$ cat config.mk
export PLATFORM = asap7
export DESIGN_NAME = bpm_beat_generator
export DESIGN_NICKNAME = d
export VERILOG_FILES = /design/src/rtl/bpm_beat_generator.sv
export SDC_FILE = /design/constraint.sdc
export NUM_CORES = 1
export LEC_CHECK = 0
export ABC_AREA = 1
export BUFFER_PORTS_ARGS = -buffer_cell BUFx2_ASAP7_75t_R
export CORE_UTILIZATION = 40
export CORNER = TC
export DETAILED_ROUTE_END_ITERATION = 8
export GPL_TIMING_DRIVEN = 1
export PLACE_DENSITY = 0.6
export SETUP_SLACK_MARGIN = 10.0
export SLEW_MARGIN = 20
export SYNTH_ARGS = -nofsm -noshare
export SYNTH_HDL_FRONTEND = slang
export SYNTH_SLANG_ARGS = --single-unit
$ cat constraint.sdc
# times in ps, capacitances in fF
create_clock -name clk -period 1314 [get_ports clk]
set_input_delay 65.7 -clock clk [delete_from_list [all_inputs] [get_ports clk]]
set_output_delay 65.7 -clock clk [all_outputs]
set_load 2 [all_outputs]
$ cat src/rtl/bpm_beat_generator.sv
// ============================================================================
// Module   : bpm_beat_generator
// Purpose  : Turns a BPM estimate into a beat-synchronous pulse train, with a
//            sequential restoring divider and optional onset phase resync.
// Revision : 1.0 - initial release
// ============================================================================
`default_nettype none

module bpm_beat_generator #(
    parameter int SAMPLE_RATE   = 8000,
    parameter int MIN_BPM       = 40,
    parameter int MAX_BPM       = 200,
    parameter int DIV_W         = 20,
    parameter int PERIOD_W      = 16,
    parameter int BEATS_PER_BAR = 4,
    parameter int RESYNC_EN     = 1
) (
    input  logic                             clk,
    input  logic                             reset,
    input  logic                             sample_tick,
    input  logic [15:0]                      BPM_estimate,
    input  logic                             bpm_valid,
    input  logic                             onset,
    output logic                             beat_pulse,
    output logic [$clog2(BEATS_PER_BAR)-1:0] beat_count,
    output logic [PERIOD_W-1:0]              period_samples,
    output logic                             locked,
    output logic                             busy
);

    localparam int                          c_CNT_W    = $clog2(DIV_W);
    localparam int                          c_BC_W     = $clog2(BEATS_PER_BAR);
    localparam logic [DIV_W-1:0]            c_DIVIDEND = DIV_W'(60 * SAMPLE_RATE);
    localparam logic [15:0]                 c_MIN_BPM  = 16'(MIN_BPM);
    localparam logic [15:0]                 c_MAX_BPM  = 16'(MAX_BPM);
    localparam logic [c_CNT_W-1:0]          c_LAST_CNT = c_CNT_W'(DIV_W - 1);
    localparam logic [c_BC_W-1:0]           c_LAST_BC  = c_BC_W'(BEATS_PER_BAR - 1);

    localparam logic [0:0] c_IDLE   = 1'b0;
    localparam logic [0:0] c_DIVIDE = 1'b1;

    logic [0:0]         r_state;
    logic [0:0]         w_next_state;
    logic [15:0]        r_divisor;
    logic [15:0]        r_rem;
    logic [DIV_W-1:0]   r_quo;
    logic [c_CNT_W-1:0] r_cnt;
    logic [PERIOD_W-1:0] r_phase;

    logic               w_start;
    logic               w_last;
    logic [16:0]        w_shift;
    logic               w_ge;
    logic [15:0]        w_rem_next;
    logic [DIV_W-1:0]   w_quo_next;
    logic               w_onset;
    logic               w_wrap;
    logic               w_late;
    logic               w_fire;

    assign w_start = bpm_valid && (r_state == c_IDLE) &&
                     (BPM_estimate >= c_MIN_BPM) && (BPM_estimate <= c_MAX_BPM);
    assign w_last  = (r_state == c_DIVIDE) && (r_cnt == c_LAST_CNT);

    // Remainder stays below the 16-bit divisor, so a 16-bit subtract suffices.
    assign w_shift    = {r_rem, r_quo[DIV_W-1]};
    assign w_ge       = (w_shift >= {1'b0, r_divisor});
    assign w_rem_next = w_ge ? (w_shift[15:0] - r_divisor) : w_shift[15:0];
    assign w_quo_next = {r_quo[DIV_W-2:0], w_ge};

    always_ff @(posedge clk) begin
        if (reset) begin
            r_state <= c_IDLE;
        end else begin
            r_state <= w_next_state;
        end
    end

    always_comb begin
        w_next_state = r_state;
        busy         = 1'b0;
        case (r_state)
            c_IDLE: begin
                if (w_start) begin
                    w_next_state = c_DIVIDE;
                end
            end
            c_DIVIDE: begin
                busy = 1'b1;
                if (w_last) begin
                    w_next_state = c_IDLE;
                end
            end
            default: w_next_state = c_IDLE;
        endcase
    end

    always_ff @(posedge clk) begin
        if (reset) begin
            r_divisor      <= '0;
            r_rem          <= '0;
            r_quo          <= '0;
            r_cnt          <= '0;
            period_samples <= '0;
            locked         <= 1'b0;
        end else if (w_start) begin
            r_divisor <= BPM_estimate;
            r_rem     <= '0;
            r_quo     <= c_DIVIDEND;
            r_cnt     <= '0;
        end else if (r_state == c_DIVIDE) begin
            r_rem <= w_rem_next;
            r_quo <= w_quo_next;
            r_cnt <= r_cnt + 1'b1;
            if (w_last) begin
                period_samples <= w_quo_next[PERIOD_W-1:0];
                locked         <= 1'b1;
            end
        end
    end

    assign w_onset = (RESYNC_EN != 0) && onset;
    assign w_wrap  = sample_tick &&
                     (({1'b0, r_phase} + (PERIOD_W+1)'(1)) >= {1'b0, period_samples});
    assign w_late  = (r_phase >= (period_samples >> 1));
    // An onset overrides the tick; the previous-pulse gate keeps pulses isolated.
    assign w_fire  = !beat_pulse && (w_onset ? w_late : w_wrap);

    always_ff @(posedge clk) begin
        if (reset) begin
            r_phase    <= '0;
            beat_pulse <= 1'b0;
            beat_count <= '0;
        end else begin
            beat_pulse <= locked && w_fire;
            if (locked) begin
                if (w_onset) begin
                    r_phase <= '0;
                end else if (sample_tick && !w_wrap) begin
                    r_phase <= r_phase + 1'b1;
                end else if (w_fire) begin
                    r_phase <= '0;
                end
                if (w_fire) begin
                    beat_count <= (beat_count == c_LAST_BC) ? '0 : beat_count + 1'b1;
                end
            end
        end
    end

endmodule

`default_nettype wire

**Yosys cells after proc, flatten, opt, wreduce, memory -nomap -nowiden**

Cells that the tools add are included.

- Add/subtract/negate cells: 5
- Multipliers: 0
- Divide/modulo/power cells: 0
- Order comparisons: 5
- Equality and inequality tests: 2
- Shifts and indexed selects: 0
- Multiplexer cells: 12
- Bitwise gates (word level): 2
- Reduce and logical (&&, ||, !) cells: 16

Operators with widths:

| operator | number |
|---|---|
| 16-bit 2-to-1 mux | 4 |
| 19-bit 2-to-1 mux | 2 |
| 17-bit by 16-bit >= comparator with 1-bit output | 2 |
| 16-bit by 1-bit adder with 17-bit output, second input constant | 1 |
| 16-bit by 1-bit adder with 16-bit output, second input constant | 1 |
| 16-bit by 15-bit >= comparator with 1-bit output | 1 |
| 16-bit by 6-bit >= comparator with 1-bit output, second input constant | 1 |
| 16-bit by 8-bit <= comparator with 1-bit output, second input constant | 1 |
| 16-bit subtractor | 1 |
| 1-bit logical AND | 8 |
| 5-bit by 1-bit adder with 5-bit output, second input constant | 1 |
| 5-bit == test, second input constant | 1 |
| 1-bit 2-to-1 mux | 4 |
| 2-bit AND reduction | 2 |
| 3-bit AND reduction | 1 |
| 3-bit nonzero test | 1 |
| 2-bit by 1-bit adder with 2-bit output, second input constant | 1 |
| 2-bit == test, second input constant | 1 |
| 1-bit logical NOT | 2 |
| 2-bit 2-to-1 mux | 1 |
| 1-bit inverter | 2 |
| 1-bit case mux with 2 select lines | 1 |
| 2-bit nonzero test | 1 |
| 2-bit OR reduction | 1 |

- Register bits after elaboration: 94
- Bits in latches: 0
- RAM bits: 0
- Memory bits (read-only): 0
- Bits of input ports: 21
- Output and inout bits: 21
- Word-level logic and storage cells: 53
- Memories kept: 0

**Longest topological paths before layout**

Gate-level depths: netlist (run 1).

- Depth after elaboration: 8
- Depth in mapped cells: 19
- Gate-level depth less buffers: 16

**Worst setup path before layout (run 1)**

Ideal clock, no wire load.

- Path type: flip-flop to flip-flop
- Start: reg r_phase[5]
- End: reg r_phase[10]
- Data arrival time: 437.1 ps
- Path slack: 855.4 ps
- Cell stages (with the launch flop): 17
- Clock period less this slack: 458.6 ps
- Cell sequence: DFFHQNx1 > NOR2x1 > NAND3x2 > NOR2x2 > INVx1 > NAND2x1 > OR2x2 > NAND2x1 > NOR2x1 > NAND2x1 > NOR2x1 > NAND2x2 > NAND3x2 > AOI21x1 > BUFx6f > OAI21x1 > AOI21x1

- Word-level cells in the longest chain between the ends: 7

RTL lines:

| item | RTL line | text |
|---|---|---|
| from (decl) | 48 | `logic [PERIOD_W-1:0] r_phase;` |
| from (signal assigned) | 140 | `r_phase <= r_phase + 1'b1;` |
| 16-bit by 1-bit adder with 17-bit output | 124 | `(({1'b0, r_phase} + (PERIOD_W+1)'(1)) >= {1'b0, period_samples});` |
| 17-bit by 16-bit >= comparator with 1-bit output | 124 |  |
| 1-bit logical AND | 123 | `assign w_wrap = sample_tick &&` |
| 1-bit 2-to-1 mux / 1-bit logical NOT (equally long branches) | 127, 139 |  |
| 1-bit logical AND (on tied branches) | 127, 139 |  |
| 3-bit nonzero test (no source line) / 16-bit 2-to-1 mux (equally long branches) | - |  |
| 2-bit AND reduction (no source line) / 16-bit 2-to-1 mux (equally long branches) | - |  |

Parallel ways exist; a longest one is shown, timed or not.
A chain may end at the register's enable or synchronous reset.

**Worst setup path in the final report (run 1)**

- Start: reg r_phase[0]
- End: reg r_phase[9]

The elaborated chain is that of the path after synthesis.

==> flow_summary.toml, run 1 <==
[sta]
final_hold_viol_count = 0
hold_slack_ps = 20.2
tightest_slew_ps = 237
final.setup_skew_ps = 5.78
max_slew_margin_pct = 26.0
rsz0062_at_grt = "no"
max_freq_mhz = 1740
slew_viol_final = 0
period_share_pct = 43.6
setup_violations = 0
min_period_ps = 573
fin_setup_tns_ps = 0

[route]
vias = 6570
drt_iter0_drc = 91
drtPass1Iterations = 3
drc = 0
viasPerCell = 6.78
postRouteAntennaNets = 0
wl_mm = 1.85
wl_per_cell_um = 1.91

[clocking]
insertion_delay_ps = 68
hold_buffers = 0
cts_buffers = 9
cts_sinks = 94
cts-resized-gates = 0
postCtsSetupRepairBufs = 0
clockBufferDepth = 2
root_buffer = "BUFx4"
htreeDepth = 3
cts_tree = "done"
clkTransAtPathRegs_ps = 32

[layout]
stdcell_count = 969
multi_input_area_um2 = 61.6
fin_area_um2 = 105
n_fill_cell = 1251
seq_area_um2 = 27.4
layout-drive-gt1-share_pct = 22.7
syn_to_final_growth_pct = 7.24
nNetsFinal = 873
insertedDiodeCount = 0

[logic_synthesis]
yosysWarnings = 1
synthDominantCellAreaShare_pct = 27.9
yosysTopAreaCell = "DFFHQNx1"
avgSynthCellArea_um2 = 0.119
synthAdderAreaFrac_pct = 0.950
synthSimpleGateAreaFrac_pct = 30.2
ys_seq_area_share_pct = 27.9
synthXorXnorAreaFrac_pct = 4.73
synth_comb_area_leader = "simple AND/OR/NAND/NOR gates"
syn_area_um2 = 98.3
synth.area.top_cells = "DFFHQNx1 (28%), OAI21x1 (6.9%), NAND2x1 (6.9%)"
netlist_instances = 827
postSynthNetCount = 850
synth_compound_area_share_pct = 26.8
ys_seq_elements = 94
synth_cell_types = 37

[die]
die_h_um = 17.7
std_cell_rows = 57
start_util_pct = 40.9
num_io_pins = 42
fp.dieW_um = 17.7
core_area_um2 = 240
floorplan.die_area_um2 = 312

[global_route]
grt_max_degree = 59
grtUsageTotal_pct = 7.36
grt_overflow = 0
grt_pass1_vias = 6210
grt_pass1_wl_mm = 3.03

[power_and_ir_drop]
switchingPower_uw = 34.6
peakVddDrop_v = 0.000551
p_clk_share_pct = 42.6
seqPwrFrac_pct = 53.1
intPower_uw = 124
p_comb_share_pct = 4.3
swShare_pct = 21.8
p_per_area_mw_per_mm2 = 1500
p_leak_uw = 0.106

[worst_setup_path]
cp_slowest_cell = "AOI21x1"
worst_setup_path_start_kind = "flop"
crit_path_max_fanout = 17
critPathMaxStageDelay_ps = 103
cp_top_family = "simple AND/OR/NAND/NOR gates"
cp_num_buf_inv = 1
worst_ep_required_time_ps = 1365
path_cells = "NOR2x2 -> NAND2x2 -> NOR2x2 -> INVx3 -> OAI21x1 -> NAND2x2 -> NAND2x1 -> NAND2x1 -> NOR2x1 -> NAND2x1 -> NOR2x1 -> NAND2x2 -> NAND3x2 -> AOI21x1 -> OAI21x1 -> AOI21x1"
end_kind = "flop"
critical_path_class = "flop to flop"
worst_ep_arrival_time_ps = 624

[place]
place_area_um2 = 102
place.port_buffers = 41
hpwl_mm = 1.40
gp_congestion = 0.578
dp_cells = 949

[flow_run]
cap_violations = 0

[worst_hold_path]
hold_class = "primary input to flop"

[status]
status = "finished clean"
flip-flops by register name, summed over array words and instances (netlist names):
signal,cells
r_quo,20
period_samples,16
r_divisor,16
r_phase,16
r_rem,16
r_cnt,5
beat_count,2
beat_pulse,1
locked,1
r_state,1
final cells by class:
| cell class | instances | share of cell area [%] |
|---|---|---|
| multi-input cells | 556 | 58.5 |
| clock buffers | 14 | 2.26 |
| inverters | 140 | 5.87 |
| clock inverters | 2 | 0.166 |
| repair buffers | 49 | 4.05 |
| well taps | 114 | 3.15 |
| flip-flops and latches | 94 | 26.0 |
power groups by stage:
stage	clock, uW	sequential, uW	combinational (uW)
2_1_floorplan	0	87.9	5.13
5_1_grt	71.4	84.1	7.15
4_1_cts	68.7	84.2	6.81
6_report	67.5	84.2	6.77
3_3_place_gp	0	88.0	6.82
3_5_place_dp	0	88.0	6.80
final timing paths:
kind / to / startpoint / slack [ps] / cells past startpoint
worst max-delay path: r_phase[9] / r_phase[0] / 741 / 16
worst min register to register: r_divisor[5] / r_divisor[5] / 60 / 1
worst max register to register: r_phase[9] / r_phase[0] / 741 / 16
worst min-delay path: r_divisor[6] / BPM_estimate[6] / 20 / 2
stage by stage:
step                      util, %  total power [uW]  worst slack (ps)
final                        43.9               159               741
after global routing         43.9               163               718
after CTS                    43.5               160               742
after detailed placement     42.5              94.8               751
after global placement       42.4              94.8               751
after floorplan                 -              93.1               855
routing by layer:
metal  routed length (um)  vias up  track usage [%]
M1                      -     2742                -
M7                      0        -                0
M3                    927      214             15.1
M6                      0        0                0
M2                    801     3575             17.6
M4                     82       39             1.42
M5                     40        0             1.59
cell usage in the layout (no fill, tap or decap), types with 28 or more instances in the layout:
master and n:
NOR2x1 75, OA21x2 49, NAND3x1 28, DFFHQNx1 93, AND3x1 31, NAND2x1 77, INVx1 137, BUFx2 43
AOI21x1 57, OAI21x1 58, AO21x1 34
worst register-to-register path: stages (launching register included):
cell and delay (ps):
DFFHQNx1 87, NOR2x2 43, NAND2x2 33, NOR2x2 33, INVx3 20, OAI21x1 20
NAND2x2 21, NAND2x1 17, NAND2x1 16, NOR2x1 16, NAND2x1 14, NOR2x1 19
NAND2x2 22, NAND3x2 45, AOI21x1 106, OAI21x1 31, AOI21x1 15
synth_stat cells:
master    instances
OR5x1             2
AOI21x1          57
NAND3x1          28
OR4x1             5
AND5x1            1
NAND2x1          77
MAJx2             4
NOR3x1           21
BUFx3             3
OR2x2             4
OA21x2           49
NAND3x2           2
BUFx6f            3
AO22x1           23
AO221x1           3
DFFHQNx1         94
AND2x2           22
BUFx4f            2
XNOR2x2          13
INVx3             1
NOR2x2            5
FAx1              2
OAI22x1           1
NAND2x2           4
OA211x2           6
INVx1           137
AND4x1            2
AO32x1            2
BUFx2            29
OAI21x1          58
OR3x1             7
AO21x1           34
NOR2x1           75
AOI221x1          2
XOR2x2           16
AND3x1           31
INVx2             2
cell families after synthesis:
logic type | after synthesis
AO/OA/AOI/OAI | 235
adder cells (fa/ha/maj) | 6
buffers and inverters | 177
flip-flops | 94
XOR/XNOR | 29
AND/OR/NAND/NOR | 286
(Power assumes the default switching activity.)
==> run 2: changes to the inputs <==
==> constraint.sdc (replaced) <==
# times in ps, capacitances in fF
create_clock -name clk -period 570 [get_ports clk]
set_input_delay 28.5 -clock clk [delete_from_list [all_inputs] [get_ports clk]]
set_output_delay 28.5 -clock clk [all_outputs]
set_load 2 [all_outputs]
==> run 2 against run 1 <==
Effect of this change: cell count grew 1.3%; largest cell class unchanged; first-iteration DRC count shrank 24%; global-route usage shrank 0.069 points; count of clock-buffer cells in the layout shrank 1; via count grew 2.4%; clock skew shrank 0.67 ps; core utilization shrank 0.17 points; register-to-register slack lost 680 ps; wire length grew 1.0%.
==> flow_summary.toml, run 2 (synthesis results as in run 1) <==
[global_route]
grt_max_degree = 58
grt_overflow = 0
grt_pass1_vias = 6349
grtUsageTotal_pct = 7.29
grt_pass1_wl_mm = 3.02

[clocking]
htreeDepth = 3
root_buffer = "BUFx4"
insertion_delay_ps = 67
clkTransAtPathRegs_ps = 29
cts_tree = "done"
clockBufferDepth = 2
cts_buffers = 9
cts_sinks = 94
postCtsSetupRepairBufs = 0

[sta]
slew_viol_final = 0
max_freq_mhz = 1970
max_slew_margin_pct = 39.9
min_period_ps = 509
fin_setup_tns_ps = 0
setup_violations = 0
period_share_pct = 89.2
tightest_slew_ps = 192
final_hold_viol_count = 0
fin_ws_ps = 61.4
final.setup_skew_ps = 5.12
rsz0062_at_grt = "no"
hold_slack_ps = 4.52

[status]
status = "finished clean"

[worst_setup_path]
critPathCapture = "r_phase[8]"
worst_r2r_path_depth = 16
r2r-end = "r_phase[8]"
worstReg2RegStart = "r_phase[0]"
r2r_setup_slack_ps = 61
end_kind = "flop"
cp-startpoint = "r_phase[0]"
critical_path_class = "flop to flop"
cp_slowest_cell = "DFFHQNx1"
critPathMaxStageDelay_ps = 85
worst_ep_arrival_time_ps = 568
cp_top_family = "simple AND/OR/NAND/NOR gates"
worst_setup_path_start_kind = "flop"
cp_num_buf_inv = 3
cp.depth = 16
cp_common_cell = "OAI21x1"
path_cells = "NOR2x2 -> NAND3x2 -> NOR2x2 -> NAND2x1 -> INVx2 -> OAI21x1 -> INVx1 -> OAI21x1 -> NOR2x1 -> AOI21x1 -> OAI21x1 -> NAND2x1 -> AOI21x1 -> BUFx3 -> OAI21x1 -> AOI21x1"
crit_path_max_fanout = 12
worst_ep_required_time_ps = 629

[die]
num_io_pins = 42
start_util_pct = 40.9
floorplan.die_area_um2 = 312
core_area_um2 = 240
std_cell_rows = 57
fp.dieW_um = 17.7
die_h_um = 17.7

[layout]
n_fill_cell = 1266
top_register = "r_quo"
layout-drive-gt1-share_pct = 23.8
layout_commonest_cell = "INVx1"
fin_util_pct = 43.7
nNetsFinal = 886
syn_to_final_growth_pct = 6.83
multi_input_area_um2 = 61.6
insertedDiodeCount = 0
largest_register_ffs = 20
seq_area_um2 = 27.4
most-common-layout-cells = "INVx1 (137), DFFHQNx1 (93), NAND2x1 (77)"

[route]
wl_per_cell_um = 1.90
drt_iter0_drc = 69
postRouteAntennaNets = 0
drtPass1Iterations = 4
vias = 6726
wl_mm = 1.87
viasPerCell = 6.85
drc = 0

[worst_hold_path]
hold_class = "primary input to flop"
min_path_cells = 3

[power_and_ir_drop]
p_leak_uw = 0.104
peakVddDrop_v = 0.00124
power_uw = 323
p_per_area_mw_per_mm2 = 3080

[place]
gp_congestion = 0.544
place.port_buffers = 41
hpwl_mm = 1.41
pre_cts_slack_ps = 69.3

[flow_run]
cap_violations = 0
-- run 2: power breakdown --
group	total [uW]	internal (uW)	switching [uW]	leakage, uW
Clock	112	44.6	67.4	0.00188
Sequential	194	194	0.170	0.0206
Combinational	16.8	6.50	10.2	0.0818
Total	323	245	77.8	0.104
-- run 2: how the worst min path moves through the flow --
stage | start | end
2_1_floorplan | BPM_estimate[7] | r_divisor[7]
3_3_place_gp | r_divisor[5] | r_divisor[5]
3_5_place_dp | r_divisor[5] | r_divisor[5]
4_1_cts | BPM_estimate[7] | r_divisor[7]
5_1_grt | BPM_estimate[6] | r_divisor[6]
6_report | BPM_estimate[6] | r_divisor[6]
-- run 2: timing repair --
| item | in CTS | in global routing |
|---|---|---|
| hold buffers | 8 | 1 |
| resized for setup | 0 | 0 |
| endpoints found under the hold margin | 8 | 1 |
-- run 2: cell type report --
class                      instances  area share (%)
multi-input combinational        556            58.7
clock inverter                     3           0.208
timing repair buffer              62            4.58
tap                              114            3.17
sequential                        94            26.1
inverter                         140            5.89
clock buffer                      13            1.32
-- run 2: tightest hold or removal path: stages --
cell    delay, ps
BUFx2          15
BUFx2          20
AO32x1         23
-- run 2: per-stage QoR --
stage	area, um^2	instances
5_1_grt	105	982
4_1_cts	105	981
2_1_floorplan	98.3	827
6_report	105	982
3_5_place_dp	103	957
3_3_place_gp	103	957
-- run 2: layer usage --
layer	global-route usage, %	wire length [um]	up-vias
M2	17.2	816	3715
M3	15.1	937	197
M5	1.68	42	0
M7	0	0	-
M1	-	-	2768
M4	1.33	74	46
M6	0	0	0
==> run 3: changes to the inputs <==
--- a/config.mk
+++ b/config.mk
@@ -5,7 +5,6 @@
 export SDC_FILE = /design/constraint.sdc
 export NUM_CORES = 1
 export LEC_CHECK = 0
-export ABC_AREA = 1
 export BUFFER_PORTS_ARGS = -buffer_cell BUFx2_ASAP7_75t_R
 export CORE_UTILIZATION = 40
 export CORNER = TC
==> run 3 against run 2 <==
Effect of this change: critical path depth is 1 lower; clock power hardly changed; sequential share of layout area up 1.9 points; highest routed layer unchanged; die area fell by 5.1%; non-clock buffer count is 1 lower; first-iteration DRC count increased by 140%; cell count down 11%.
==> flow_summary.toml, run 3 <==
[clocking]
cts_sinks = 94
clockBufferDepth = 2
cts_buffers = 9
hold_buffers = 11
cts-resized-gates = 0
clkTransAtPathRegs_ps = 31
insertion_delay_ps = 69
postCtsSetupRepairBufs = 0
cts_tree = "done"
root_buffer = "BUFx4"
htreeDepth = 3

[global_route]
grt_pass1_vias = 6151
grtUsageTotal_pct = 7.13
grt_max_degree = 50
grt_pass1_wl_mm = 2.83
grt_overflow = 0

[flow_run]
cap_violations = 0

[route]
wl_mm = 1.73
postRouteAntennaNets = 0
wl_per_cell_um = 1.97
vias = 6433
drt_iter0_drc = 167
viasPerCell = 7.34
drtPass1Iterations = 4
drc = 0

[sta]
final.setup_skew_ps = 5.74
tightest_slew_ps = 216
max_freq_mhz = 1920
fin_setup_tns_ps = 0
rsz0062_at_grt = "no"
final_hold_viol_count = 0
max_slew_margin_pct = 32.5
min_period_ps = 522
slew_viol_final = 0
period_share_pct = 91.5
setup_violations = 0
hold_slack_ps = 5.48

[layout]
insertedDiodeCount = 0
most-common-layout-cells = "DFFHQNx1 (94), INVx1 (93), NAND2x1 (62)"
syn_to_final_growth_pct = 5.59
layout_commonest_cell = "DFFHQNx1"
top_register = "r_quo"
largest_register_ffs = 20
layout-drive-gt1-share_pct = 38.6
nNetsFinal = 783
n_fill_cell = 1124

[logic_synthesis]
ys_seq_elements = 94
synthDominantCellAreaShare_pct = 29.6
synth_cell_types = 48
netlist_instances = 740
synth.area.top_cells = "DFFHQNx1 (30%), OA211x2 (6.3%), NAND2x1 (5.9%)"
postSynthNetCount = 763
synth-main-ff-cell = "DFFHQNx1"
yosysTopAreaCell = "DFFHQNx1"
syn_area_um2 = 92.6
async_flop_share_pct = 0
yosysWarnings = 1
avgSynthCellArea_um2 = 0.125
yosys-top-cells-count = "DFFHQNx1 (94), INVx1 (94), NAND2x1 (62), OA211x2 (50), AO21x1 (44)"
ys_seq_area_share_pct = 29.6

[power_and_ir_drop]
p_per_area_mw_per_mm2 = 3290
p_clk_share_pct = 35.5
peakVddDrop_v = 0.000994
swShare_pct = 24.9
intPower_uw = 241
p_comb_share_pct = 4.1
switchingPower_uw = 79.9
seqPwrFrac_pct = 60.4
p_leak_uw = 0.105

[worst_setup_path]
worst_ep_required_time_ps = 625
end_kind = "flop"
critical_path_class = "flop to flop"
worst_setup_path_start_kind = "flop"
worst_ep_arrival_time_ps = 577
crit_path_max_fanout = 4
worstReg2RegStart = "r_divisor[0]"
cp-startpoint = "r_divisor[0]"

[die]
die_h_um = 17.2
core_area_um2 = 229
floorplan.die_area_um2 = 296
std_cell_rows = 56
fp.dieW_um = 17.2
start_util_pct = 40.3
num_io_pins = 42

[worst_hold_path]
hold_path.startpoint = "BPM_estimate[12]"
hold_class = "primary input to flop"

[place]
hpwl_mm = 1.25
gp_congestion = 0.575
place.port_buffers = 41

[status]
status = "finished clean"
==> run 3: cell types whose count changed in the layout (fill, tap and decap cells not counted), sizes merged, moves of 14 or more <==
cell / previous run / this run
AOI21: 57 / 19
NAND2: 81 / 62
OR3: 7 / 30
NAND3: 30 / 1
NOR3: 21 / 6
OA211: 6 / 50
AND2: 22 / 42
OAI21: 58 / 8
NOR2: 80 / 17
AO22: 23 / 9
XNOR2: 13 / 31
INV: 143 / 98
OA21: 49 / 16
AO221: 3 / 18
==> run 3: power groups by stage <==
stage	clock, uW	combinational, uW	sequential, uW
floorplan	0	8.49	203
global placement	0	11.9	203
detailed placement	0	11.9	203
CTS	117	13.2	194
global route	122	13.9	194
finish	114	13.2	194
==> run 3: final cells by class <==
cell class	count	area [um^2]	area share, %
clock buffers	10	1.12	1.15
clock inverters	5	0.714	0.731
inverters	94	4.13	4.22
multi-input cells	500	56.5	57.8
flip-flops and latches	94	27.4	28.0
well taps	112	3.27	3.34
repair buffers	61	4.64	4.74
==> run 3: kinds of logic (layout without fill, tap and decap cells) <==
kind of cell,Yosys count,after routing,synth area share [%]
DFF,94,94,29.6
AOI/OAI and AO/OA,197,197,26.2
adders and majority gates,18,18,2.71
and+or+nand+nor,235,235,23.4
buffers and inverters,146,170,9.39
xor gates and xnor gates,50,50,8.66
==> run 3: layer usage <==
metal	track usage, %	routed length (um)	vias up
M5	1.39	24	0
M2	16.1	717	3550
M6	0	0	0
M3	15.1	871	258
M1	-	-	2597
M4	1.86	112	28
M7	0	0	-
==> run 3: worst paths after layout <==
| path | end | cells after the start | slack [ps] |
|---|---|---|---|
| hold / removal | r_divisor[7] | 4 | 5 |
| hold reg to reg | r_quo[8] | 2 | 63 |
| setup / recovery | r_rem[14] | 15 | 48 |
| setup reg to reg | r_rem[14] | 15 | 48 |
==> run 3: worst max-delay path, stage by stage (launching register included) <==
cell	delay (ps)
DFFHQNx1	69
INVx1	22
OA211x2	42
AO21x1	30
MAJx2	33
FAx1	29
INVx1	17
MAJx2	31
AO221x1	37
OA211x2	40
OA21x2	24
OR3x1	35
MAJx2	31
MAJx2	30
NOR2x1	13
OA31x2	27
==> run 3: per-stage QoR <==
stage	instances	utilization, %	cell area (um^2)	worst slack [ps]	power (uW)
after global routing	876	42.6	97.7	33.7	330
after floorplan	740	-	92.6	63.9	211
after CTS	876	42.6	97.7	49.9	324
after global placement	850	41.5	95.1	54.6	215
after detailed placement	850	41.5	95.1	52.2	215
final	876	42.6	97.7	48.3	321
